**config.mk**
```make
export PLATFORM = asap7
export DESIGN_NAME = lidar_point_streamer_flat
export DESIGN_NICKNAME = d
export VERILOG_FILES = /design/src/rtl/lidar_point_streamer_if.sv /design/src/rtl/lidar_point_streamer.sv /design/src/flat_wrapper.sv
export SDC_FILE = /design/constraint.sdc
export NUM_CORES = 1
export LEC_CHECK = 0
export BUFFER_PORTS_ARGS = -buffer_cell BUFx4_ASAP7_75t_R
export CAP_MARGIN = 20
export CORE_MARGIN = 0.75
export CORE_UTILIZATION = 43
export CORNER = TC
export CTS_BUF_LIST = BUFx16f_ASAP7_75t_R
export DETAILED_ROUTE_END_ITERATION = 7
export PLACE_DENSITY = 0.72
export SYNTH_ARGS = -nofsm -noshare
export SYNTH_HDL_FRONTEND = slang
export SYNTH_SLANG_ARGS = --single-unit
export TNS_END_PERCENT = 100
```
**constraint.sdc**
```tcl
# times in ps, capacitances in fF
create_clock -name clk -period 460 [get_ports clk]
set_input_delay 115 -clock clk [delete_from_list [all_inputs] [get_ports clk]]
set_output_delay 115 -clock clk [all_outputs]
set_load 1 [all_outputs]
```
**src/rtl/lidar_point_streamer_if.sv**
```systemverilog
// Point-stream bundle between host loader/clusterer (master) and the streamer (slave).
interface lidar_point_streamer_if #(parameter int ADDR_W = 4);
  logic              wr_en;
  logic [ADDR_W-1:0] wr_addr;
  logic [23:0]       wr_data;
  logic              start;
  logic [ADDR_W:0]   n_points;
  logic [7:0]        x;
  logic [7:0]        y;
  logic [7:0]        z;
  logic              valid;
  logic              last;
  logic              cl_done;
  logic              busy;
  logic              finish;

  modport master (
    output wr_en, wr_addr, wr_data, start, n_points, cl_done,
    input  x, y, z, valid, last, busy, finish
  );

  modport slave (
    input  wr_en, wr_addr, wr_data, start, n_points, cl_done,
    output x, y, z, valid, last, busy, finish
  );
endinterface

```
**src/rtl/lidar_point_streamer.sv**
```systemverilog
// Replays a host-loaded x/y/z point buffer as a valid/last pulse stream, one point
// every GAP+1 cycles, then waits for the clusterer's done before signalling finish.
module lidar_point_streamer #(
  parameter int ADDR_W = 4,
  parameter int GAP    = 1
) (
  input  logic clk,
  input  logic rst,
  lidar_point_streamer_if.slave bus
);
  localparam int DEPTH = 2 ** ADDR_W;
  localparam int GW    = (GAP > 1) ? $clog2(GAP) : 1;

  typedef enum logic [2:0] {IDLE, FETCH, SEND, HOLD, WAIT_DONE} state_t;

  state_t            state;
  state_t            state_nxt;
  logic [23:0]       mem [DEPTH];
  logic [23:0]       rd_data;
  logic [ADDR_W-1:0] idx;
  logic [ADDR_W:0]   n_lat;
  logic [GW-1:0]     gap_cnt;
  logic              start_ok;
  logic              at_last;

  assign start_ok = bus.start && (bus.n_points != '0) &&
                    (bus.n_points <= (ADDR_W+1)'(DEPTH));
  assign at_last  = ({1'b0, idx} == (n_lat - 1'b1));

  // Read runs every cycle on idx; idx is already advanced during HOLD, so the
  // final HOLD cycle doubles as the fetch for the next point.
  always_ff @(posedge clk) begin
    if (bus.wr_en && state == IDLE)
      mem[bus.wr_addr] <= bus.wr_data;
    rd_data <= mem[idx];
  end

  always_comb begin
    state_nxt = state;
    case (state)
      IDLE:      if (start_ok) state_nxt = FETCH;
      FETCH:     state_nxt = SEND;
      SEND:      state_nxt = at_last ? WAIT_DONE : HOLD;
      HOLD:      if (gap_cnt == '0) state_nxt = SEND;
      WAIT_DONE: if (bus.cl_done) state_nxt = IDLE;
      default:   state_nxt = IDLE;
    endcase
  end

  always_ff @(posedge clk) begin
    if (rst) begin
      state      <= IDLE;
      idx        <= '0;
      n_lat      <= '0;
      gap_cnt    <= '0;
      bus.x      <= '0;
      bus.y      <= '0;
      bus.z      <= '0;
      bus.valid  <= 1'b0;
      bus.last   <= 1'b0;
      bus.busy   <= 1'b0;
      bus.finish <= 1'b0;
    end else begin
      state      <= state_nxt;
      bus.valid  <= 1'b0;
      bus.last   <= 1'b0;
      bus.finish <= 1'b0;
      case (state)
        IDLE: begin
          if (start_ok) begin
            n_lat    <= bus.n_points;
            idx      <= '0;
            bus.busy <= 1'b1;
          end
        end
        SEND: begin
          {bus.x, bus.y, bus.z} <= rd_data;
          bus.valid <= 1'b1;
          bus.last  <= at_last;
          gap_cnt   <= GW'(GAP - 1);
          if (!at_last)
            idx <= idx + 1'b1;
        end
        HOLD: begin
          if (gap_cnt != '0)
            gap_cnt <= gap_cnt - 1'b1;
        end
        WAIT_DONE: begin
          if (bus.cl_done) begin
            bus.finish <= 1'b1;
            bus.busy   <= 1'b0;
          end
        end
        default: ;
      endcase
    end
  end
endmodule
```
**src/flat_wrapper.sv**
```systemverilog
// flat-port wrapper written by rule: the top's interface ports become plain ports
module lidar_point_streamer_flat 
#(
  parameter int ADDR_W = 4,
  parameter int GAP    = 1
)
  (clk, rst, bus_wr_en, bus_wr_addr, bus_wr_data, bus_start, bus_n_points, bus_cl_done, bus_x, bus_y, bus_z, bus_valid, bus_last, bus_busy, bus_finish);
  lidar_point_streamer_if #(.ADDR_W(ADDR_W)) bus_i ();
  input  logic clk;
  input  logic rst;
  input wire logic [$bits(bus_i.wr_en)-1:0] bus_wr_en;
  input wire logic [$bits(bus_i.wr_addr)-1:0] bus_wr_addr;
  input wire logic [$bits(bus_i.wr_data)-1:0] bus_wr_data;
  input wire logic [$bits(bus_i.start)-1:0] bus_start;
  input wire logic [$bits(bus_i.n_points)-1:0] bus_n_points;
  input wire logic [$bits(bus_i.cl_done)-1:0] bus_cl_done;
  output wire logic [$bits(bus_i.x)-1:0] bus_x;
  output wire logic [$bits(bus_i.y)-1:0] bus_y;
  output wire logic [$bits(bus_i.z)-1:0] bus_z;
  output wire logic [$bits(bus_i.valid)-1:0] bus_valid;
  output wire logic [$bits(bus_i.last)-1:0] bus_last;
  output wire logic [$bits(bus_i.busy)-1:0] bus_busy;
  output wire logic [$bits(bus_i.finish)-1:0] bus_finish;
  assign bus_i.wr_en = bus_wr_en;
  assign bus_i.wr_addr = bus_wr_addr;
  assign bus_i.wr_data = bus_wr_data;
  assign bus_i.start = bus_start;
  assign bus_i.n_points = bus_n_points;
  assign bus_i.cl_done = bus_cl_done;
  assign bus_x = bus_i.x;
  assign bus_y = bus_i.y;
  assign bus_z = bus_i.z;
  assign bus_valid = bus_i.valid;
  assign bus_last = bus_i.last;
  assign bus_busy = bus_i.busy;
  assign bus_finish = bus_i.finish;
  lidar_point_streamer #(.ADDR_W(ADDR_W), .GAP(GAP)) u_core (.clk(clk), .rst(rst), .bus(bus_i));
endmodule
```
==> results of run 1 <==
synth_stat cells (2+ instances only):
library cell / instances / area [um2]
AND2x2: 34 / 2.97
BUFx4f: 5 / 0.583
OR5x1: 2 / 0.233
OA211x2: 199 / 23.2
OR4x1: 2 / 0.204
NAND2x1: 193 / 16.9
BUFx6f: 7 / 1.02
OR2x2: 13 / 1.14
BUFx2: 138 / 10.1
AND4x1: 12 / 1.22
AO21x1: 454 / 39.7
OR3x1: 54 / 4.72
XNOR2x2: 5 / 0.802
BUFx3: 47 / 4.11
NOR2x1: 390 / 34.1
OAI21x1: 33 / 3.85
INVx1: 204 / 8.92
OA21x2: 27 / 2.76
AOI21x1: 2 / 0.233
AND3x1: 30 / 2.62
AO221x1: 2 / 0.292
DFFHQNx1: 448 / 131
AOI211x1: 2 / 0.350
worst max-delay path, cell delays in order, from the launching register on:
cell and delay [ps]:
DFFHQNx1 75, AND4x2 60, AND3x1 38, AND2x2 52, BUFx6f 48, NOR2x1 18, AO21x1 24
cell families (layout without fill, tap and decap cells):
kind of cell	count (synthesis)	after routing	synth area share (%)
compound gates	722	722	24.3
xor+xnor	6	6	0.335
buf+inv	402	363	8.50
flops	448	448	44.8
simple gates	733	733	22.1
stage by stage:
| stage | utilization (%) | instances | hold WS, ps | worst slack (ps) |
|---|---|---|---|---|
| 5_1_grt | 45.3 | 2513 | 60.5 | 109 |
| 4_1_cts | 45.3 | 2513 | 56.7 | 123 |
| 2_1_floorplan | - | 2311 | 67.8 | 126 |
| 6_report | 45.3 | 2513 | 62.3 | 117 |
| 3_5_place_dp | 43.7 | 2469 | 70.2 | 67.7 |
| 3_3_place_gp | 43.7 | 2469 | 70.6 | 73.0 |
cell type report:
cell class	count	area (um2)	area share, %
inverter	204	8.97	2.94
multi-input combinational	1461	136	44.7
timing repair buffer	115	12.0	3.93
tap	241	7.03	2.30
clock inverter	16	1.34	0.439
sequential	448	131	42.8
clock buffer	28	8.98	2.94
layout by cell type (no fill, tap or decap), drive strengths merged:
cell type  count
NAND2        193
OAI21         33
NOR2         390
AO22           1
BUF          143
OA211        199
OR4            2
CKINVDC        1
OR2           13
AOI211         2
OA21          27
AO221          2
AND3          30
OR3           54
NAND3          1
XNOR2          6
AND4          13
OR5            2
AO32           1
AND2          34
AO211          1
INV          219
AO21         454
AND5           1
AOI21          2
DFFHQN       448
registers in the layout, indices dropped and copies added, names as in the netlist:
| signal | cells |
|---|---|
| u_core.bus.x | 8 |
| u_core.bus.z | 8 |
| u_core.bus.valid | 1 |
| u_core.bus.y | 8 |
| u_core.mem | 384 |
| u_core.bus.busy | 1 |
| u_core.n_lat | 5 |
| u_core.bus.last | 1 |
| u_core.idx | 4 |
| u_core.state | 3 |
| u_core.bus.finish | 1 |
| u_core.rd_data | 24 |
path summary, 6_finish.rpt:
check,from,end,slack (ps),depth (start not counted)
hold / removal,rst,u_core.bus.busy$_SDFFE_PP0P_,62,2
setup / recovery,u_core.state[1]$_SDFFE_PP0P_,u_core.mem[1][10]$_DFFE_PP_,117,6
setup reg to reg,u_core.state[1]$_SDFFE_PP0P_,u_core.mem[1][10]$_DFFE_PP_,117,6
hold reg to reg,u_core.bus.busy$_SDFFE_PP0P_,u_core.bus.busy$_SDFFE_PP0P_,70,2
where the power goes:
| group | switching [W] | internal (W) | total, W |
|---|---|---|---|
| Clock | 0.000412 | 0.000432 | 0.000844 |
| Combinational | 0.000400 | 0.000622 | 0.00102 |
| Sequential | 0.000270 | 0.00175 | 0.00202 |
per-layer routing:
metal	vias to the layer above	share of wire (%)	wire, um	track usage, %
M1	7486	-	-	-
M2	10500	41	2470	23.7
M3	1011	47	2790	18.4
M4	75	10	599	1.58
M5	0	2.3	135	1.40
M6	0	0	0	0
M7	-	0	0	0
==> flow_summary.yaml, run 1 <==
synthesis:
  ys_ff_latch: 448
  yosysUniqueCellTypes: 31
  yosysSeqAreaShare_pct: 44.8
  yosysWarnings: 1
  syn_inst: 2311
  ys.flop_type: "DFFHQNx1"
  synthesis.area_um2: 292
  avgSynthCellArea_um2: 0.126
  synth_fp_nets: 2349
  async_reset_ff_share_pct: 0
pwr:
  leakage_nw: 252
  finalPower_w: 0.00389
  power.density_mw_per_mm2: 12700
  vdd_ir_drop_max_uv: 4540
layout:
  final_nets: 2292
  areaGrowthSynthToFinish_pct: 4.66
  nFillCells: 3161
  fin_area_um2: 305
  n_antenna_cell: 0
  drive_gt1_share_pct: 19.5
clock_tree:
  cts.sinks: 448
  h-tree-depth: 1
  cts_hold_buffers: 0
  cts_buffers: 24
  postCtsSetupRepairBufs: 0
  clock-root-buffer: "BUFx16f"
  cts_resized: 0
  clock_latency_ps: 79
  clk_pin_slew_ps: 17
  clock_path_buffers: 3
  cts_tree: "built"
timing:
  min_period_ps: 343
  period_share_pct: 74.5
  rsz0062_at_grt: "no"
  relSlewSlack_pct: 40.9
  fmax_mhz: 2920
  clock-skew-final_ps: 9.34
  slew_violations: 0
  setup_viol: 0
  tightest_slew_ps: 189
  hold_viol_final: 0
  setup-tns-final_ps: 0
detailed_routing:
  firstDrtPassIters: 4
  vias_per_cell: 7.57
  drtIter0Drc: 498
  drc_errors: 0
  ant_nets: 0
  avgRoutedWirePerCell_um: 2.39
  num_vias: 19000
  routed_wl_mm: 6.00
global_routing:
  grt_pass1_wl_mm: 9.16
  grt-ovfl-total: 0
  grt_start_max_net_pins: 100
  grt_pass1_vias: 17200
  grt_util_all_layers_pct: 9.28
die:
  fp-row-count: 96
  die_y_um: 27.6
  start_util_pct: 43.3
  ios: 66
  coreArea_um2: 675
  die_w_um: 27.6
  die_area_um2: 759
run_status:
  status: "complete, no violations"
placement:
  port_buffers: 65
  place_hpwl_mm: 3.71
  placed_area_um2: 295
  place.gp.congestion: 0.559
critical_path:
  worstPathRequired_ps: 529
  crit_fanout: 34
  endpoint_kind: "flip-flop"
  startpoint_type: "flip-flop"
  critPathArrivalTime_ps: 412
  path_class: "flip-flop to flip-flop"
hold_path:
  hold_path.class: "input port to flip-flop"
job:
  max-cap-violations: 0
No activity file was read; power rests on OpenSTA's default activity.
==> run 2: changes to the inputs <==
PLACE_DENSITY = 0.74   (was 0.72)
clock period = 290 ps   (was 460 ps; I/O delays follow)
==> run 2 against run 1 <==
Net effect: the run now ends with negative setup slack unresolved; count of clock-buffer cells in the layout decreased by 2; hold slack got worse by 42 ps; final area increased by 4.7%; die area unchanged; clock power increased by 50%; critical path type unchanged; sequential power increased by 58%.
==> flow_summary.yaml, run 2 (synthesis results as in run 1) <==
job:
  max-cap-violations: 0
detailed_routing:
  drtIter0Drc: 551
  vias_per_cell: 7.44
  wl_m3_mm: 2.81
  firstDrtPassIters: 4
  drc_errors: 0
  m2_length_mm: 2.51
  avgRoutedWirePerCell_um: 2.35
  ant_nets: 0
  num_vias: 19300
  routed_wl_mm: 6.10
  wl_m4_um: 659
clock_tree:
  clock_path_buffers: 3
  clock-root-buffer: "BUFx16f"
  clk_pin_slew_ps: 17
  cts_buffers: 24
  cts.sinks: 448
  cts_hold_buffers: 0
  h-tree-depth: 1
  cts_tree: "built"
  clock_latency_ps: 80
timing:
  postLayoutSetupSlackWorst_ps: -16.0
  hold_viol_final: 0
  setup_viol: 23
  setup-tns-final_ps: -192
  clock-skew-final_ps: 9.47
  tightest_slew_ps: 94.9
  rsz0062_at_grt: "yes"
  slew_violations: 0
  min_period_ps: 306
  fmax_mhz: 3270
  period_share_pct: 106
  relSlewSlack_pct: 70.3
placement:
  place_hpwl_mm: 3.99
  place_ws_ps: -19.0
  place.gp.congestion: 0.582
  placed_area_um2: 304
  port_buffers: 65
critical_path:
  endpoint_kind: "flip-flop"
  crit_fanout: 25
  critPathTopFamily: "flip-flops"
  path_class: "flip-flop to flip-flop"
  critPathBufInv: 2
  slowest_delay_ps: 92
  critPathArrivalTime_ps: 373
  slowest_stage: "DFFHQNx3"
  cpMostUsedCell: "BUFx12f"
  path_cells: "BUFx12f, BUFx12f, OA211x2, OR3x1, AND3x1, AO21x2"
  worstPathRequired_ps: 357
  startpoint_type: "flip-flop"
pwr:
  vdd_ir_drop_max_uv: 8890
  clkPwrFrac_pct: 20.6
  finalPower_w: 0.00619
  seq_power_share_pct: 51.6
  power.internal_w: 0.00447
  p_comb_share_pct: 27.8
  power.density_mw_per_mm2: 19400
  leakage_nw: 288
  p_sw_share_pct: 27.8
  switching_power_w: 0.00172
run_status:
  violations: "negative setup slack"
  status: "finished with violations"
layout:
  fin_area_um2: 320
  drive_gt1_share_pct: 22.7
  final_nets: 2377
  nFillCells: 3117
  final_common_cell: "AO21x1"
  layout_common_cells: "AO21x1 (447), DFFHQNx1 (445), NOR2x1 (390), INVx1 (207), OA211x2 (199)"
  areaGrowthSynthToFinish_pct: 9.55
  largest_reg_flops: 384
  top_regs: "u_core.mem x384, u_core.rd_data x24"
  max_flop_register: "u_core.mem"
  n_antenna_cell: 0
global_routing:
  grt_util_all_layers_pct: 9.24
  grt_start_max_net_pins: 49
  grt-ovfl-total: 0
  grt_pass1_wl_mm: 9.15
  grt_pass1_vias: 17200
die:
  coreArea_um2: 675
  die_y_um: 27.6
  start_util_pct: 43.3
  die_w_um: 27.6
  fp-row-count: 96
  ios: 66
  die_area_um2: 759
hold_path:
  hold_path.class: "input port to flip-flop"
==> run 2: power by group through the flow <==
stage / Combinational (W) / Sequential, W / Clock (W)
global route: 0.00181 / 0.00323 / 0.00133
CTS: 0.00167 / 0.00320 / 0.00128
global placement: 0.00163 / 0.00325 / 0
floorplan: 0.00148 / 0.00322 / 0
finish: 0.00172 / 0.00320 / 0.00127
detailed placement: 0.00165 / 0.00325 / 0
==> run 2: cell type report <==
class / instances / area, um2 / share of cell area, %
clock buffer: 26 / 8.34 / 2.61
clock inverter: 18 / 1.34 / 0.420
inverter: 204 / 9.00 / 2.81
multi-input combinational: 1461 / 137 / 42.7
sequential: 448 / 131 / 40.9
tap: 241 / 7.03 / 2.20
timing repair buffer: 200 / 26.6 / 8.32
==> run 2: repair_timing <==
| action | 4_1_cts | 5_1_grt |
|---|---|---|
| hold endpoints to repair | 0 | 0 |
| setup endpoints to repair | 12 | 23 |
| gates resized for setup | 17 | 46 |
| pin swaps | 2 | 6 |
| gates cloned | 0 | 9 |
| setup buffers | 2 | 16 |
==> run 2: metrics by stage <==
stage	hold WS [ps]	util [%]	cells
3_5_place_dp	70.1	45.1	2527
2_1_floorplan	67.8	-	2311
5_1_grt	17.2	47.4	2598
3_3_place_gp	70.1	45.1	2527
4_1_cts	13.5	46.7	2573
6_report	19.8	47.4	2598
==> run 2: worst paths after layout <==
path / startpoint / endpoint / slack (ps) / cells past startpoint
max: u_core.idx[0]$_SDFFE_PP0P_ / u_core.rd_data[2]$_DFF_P_ / -16 / 6
max reg2reg: u_core.idx[0]$_SDFFE_PP0P_ / u_core.rd_data[2]$_DFF_P_ / -16 / 6
min: rst / u_core.bus.busy$_SDFFE_PP0P_ / 20 / 2
min reg2reg: u_core.bus.busy$_SDFFE_PP0P_ / u_core.bus.busy$_SDFFE_PP0P_ / 70 / 2
==> run 2: layer usage <==
layer	global-route usage, %	share of wire (%)	vias up
M7	0	0	-
M6	0	0	0
M5	1.37	2.0	0
M4	1.56	11	70
M3	18.1	46	1138
M2	23.9	41	10500
M1	-	-	7656
==> run 3: changes to the inputs <==
ABC_AREA = 1   (was not set)
==> run 3 against run 2 <==
Net effect: the run still ends with negative setup slack unresolved; count of clock-buffer cells in the layout up 2; register-to-register slack gained 12 ps; wire length rose by 0.15%; worst setup slack better by 12 ps; sequential share of layout area up 1.5 points; largest power group unchanged; highest routed layer unchanged.
==> flow_summary.yaml, run 3 <==
run_status:
  status: "finished with violations"
  violations: "negative setup slack"
critical_path:
  reg2reg_from: "u_core.idx[0]$_SDFFE_PP0P_"
  r2r_slack_ps: -4
  r2r_end: "u_core.rd_data[15]$_DFF_P_"
  crit_fanout: 37
  path_class: "flip-flop to flip-flop"
  endpoint_kind: "flip-flop"
  critPathArrivalTime_ps: 354
  worstPathRequired_ps: 350
  startpoint_type: "flip-flop"
  reg2regPathDepth: 6
layout:
  largest_reg_flops: 384
  final_nets: 2103
  multi_input_comb_area_um2: 135
  fin_area_um2: 308
  max_flop_register: "u_core.mem"
  layout_common_cells: "DFFHQNx1 (446), NOR2x1 (392), AO21x1 (316), AO21x2 (300), OA21x2 (125)"
  seq_area_um2: 131
  drive_gt1_share_pct: 34.7
  areaGrowthSynthToFinish_pct: 5.44
  nFillCells: 3082
  top_regs: "u_core.mem x384, u_core.rd_data x24"
  final_common_cell: "DFFHQNx1"
  n_antenna_cell: 0
hold_path:
  min_delay_path_depth: 2
  hold_end: "u_core.bus.finish$_SDFF_PP0_"
  hold_path.class: "input port to flip-flop"
  hp-start: "bus_cl_done"
detailed_routing:
  drc_errors: 0
  num_vias: 18000
  ant_nets: 0
  drtIter0Drc: 495
  routed_wl_mm: 6.11
  firstDrtPassIters: 4
  vias_per_cell: 7.76
  avgRoutedWirePerCell_um: 2.63
clock_tree:
  cts.sinks: 448
  cts_hold_buffers: 0
  clock-root-buffer: "BUFx16f"
  h-tree-depth: 1
  clk_pin_slew_ps: 16
  cts_tree: "built"
  cts_buffers: 25
  clock_path_buffers: 3
  clock_latency_ps: 79
pwr:
  leakage_nw: 288
  finalPower_w: 0.00587
  power.density_mw_per_mm2: 19000
  vdd_ir_drop_max_uv: 6940
die:
  coreArea_um2: 675
  ios: 66
  fp-row-count: 96
  die_y_um: 27.6
  die_area_um2: 761
  start_util_pct: 43.3
  die_w_um: 27.6
timing:
  slew_violations: 0
  fmax_mhz: 3400
  tightest_slew_ps: 106
  postLayoutSetupSlackWorst_ps: -4.43
  min_period_ps: 294
  setup_viol: 5
  rsz0062_at_grt: "yes"
  hold_viol_final: 0
  clock-skew-final_ps: 7.80
  period_share_pct: 102
  relSlewSlack_pct: 67.0
synthesis:
  synth_top_area_share_pct: 44.7
  yosysWarnings: 1
  synth.area.top_cells: "DFFHQNx1 (45%), NOR2x1 (12%), AO21x2 (10%), AO21x1 (9.5%), OA21x2 (4.4%)"
  syn_inst: 2047
  ys_ff_latch: 448
  synth_top_cell_by_area: "DFFHQNx1"
  yosysMostFrequentCell: "DFFHQNx1"
  synthesis.area_um2: 292
  avgSynthCellArea_um2: 0.143
  synth_fp_nets: 2085
  ys_top_cells_by_count: "DFFHQNx1 (448), NOR2x1 (392), AO21x1 (316), AO21x2 (300), OA21x2 (125)"
  ys.flop_type: "DFFHQNx1"
  async_reset_ff_share_pct: 0
  yosysSeqAreaShare_pct: 44.7
  yosysUniqueCellTypes: 38
placement:
  placed_area_um2: 294
  port_buffers: 65
  place_ws_ps: 2.82
  place.gp.congestion: 0.554
  place_hpwl_mm: 3.89
global_routing:
  grt_start_max_net_pins: 75
  grt_pass1_vias: 16200
  grt-ovfl-total: 0
  grt_util_all_layers_pct: 9.22
  grt_pass1_wl_mm: 9.07
job:
  max-cap-violations: 0
## run 3: cell families (layout without fill, tap and decap cells)
family | count (synthesis) | count (layout) | synth area share [%]
xor+xnor | 5 | 5 | 0.279
buf+inv | 239 | 273 | 9.21
flops | 448 | 448 | 44.7
simple gates | 485 | 485 | 15.6
compound gates | 870 | 870 | 30.3
## run 3: metrics by stage
stage	instances	hold slack (ps)	TNS, ps	utilization [%]
6_report	2322	21.7	-13.9	45.7
5_1_grt	2322	17.9	-40.0	45.7
4_1_cts	2300	17.3	0	45.2
3_5_place_dp	2257	48.5	0	43.6
3_3_place_gp	2257	48.0	0	43.6
2_1_floorplan	2047	47.5	0	-
## run 3: worst max-delay path by stage
stage                                       from                           end  slack, ps  cells after the start
finish                u_core.idx[0]$_SDFFE_PP0P_    u_core.rd_data[15]$_DFF_P_         -4                      6
global route          u_core.idx[0]$_SDFFE_PP0P_    u_core.rd_data[15]$_DFF_P_         -8                      8
CTS                 u_core.state[1]$_SDFFE_PP0P_    u_core.mem[7][7]$_DFFE_PP_          1                      7
detailed placement    u_core.idx[0]$_SDFFE_PP0P_  u_core.state[1]$_SDFFE_PP0P_          3                      7
global placement      u_core.idx[0]$_SDFFE_PP0P_    u_core.rd_data[10]$_DFF_P_          4                      5
floorplan             u_core.idx[0]$_SDFFE_PP0P_    u_core.rd_data[18]$_DFF_P_         24                      7
## run 3: where the power goes
part	total, W	leakage [nW]	switching (W)	internal, W
registers	0.00315	103	0.000391	0.00276
logic	0.00139	170	0.000481	0.000909
clock network	0.00133	15.4	0.000651	0.000684
## run 3: final cells by class
type	instances	area share, %
multi-input combinational	1360	43.7
sequential	448	42.4
timing repair buffer	180	7.43
clock buffer	28	2.91
tap	241	2.28
inverter	50	0.780
clock inverter	15	0.478
## run 3: worst max-delay path: stages (launching register included)
cell      delay, ps
DFFHQNx3         77
BUFx6f           29
BUFx24           28
OR3x1            40
OA211x2          35
AO22x1           29
AOI21x1          13
## run 3: timing repair
item	in CTS	in global routing
endpoints found under the setup margin	0	98
gates resized for setup	0	12
setup buffers	0	14
## run 3: metal layers
metal  wire [um]  global-route usage (%)  share of wire (%)  up-vias
M1             -                       -                  -     7009
M2          2500                    23.6                 41     9932
M3          2820                    17.9                 46     1005
M4           692                    2.24                 11       78
M5            89                    1.24                1.5        0
M6             0                       0                  0        0
M7             0                       0                  0        -
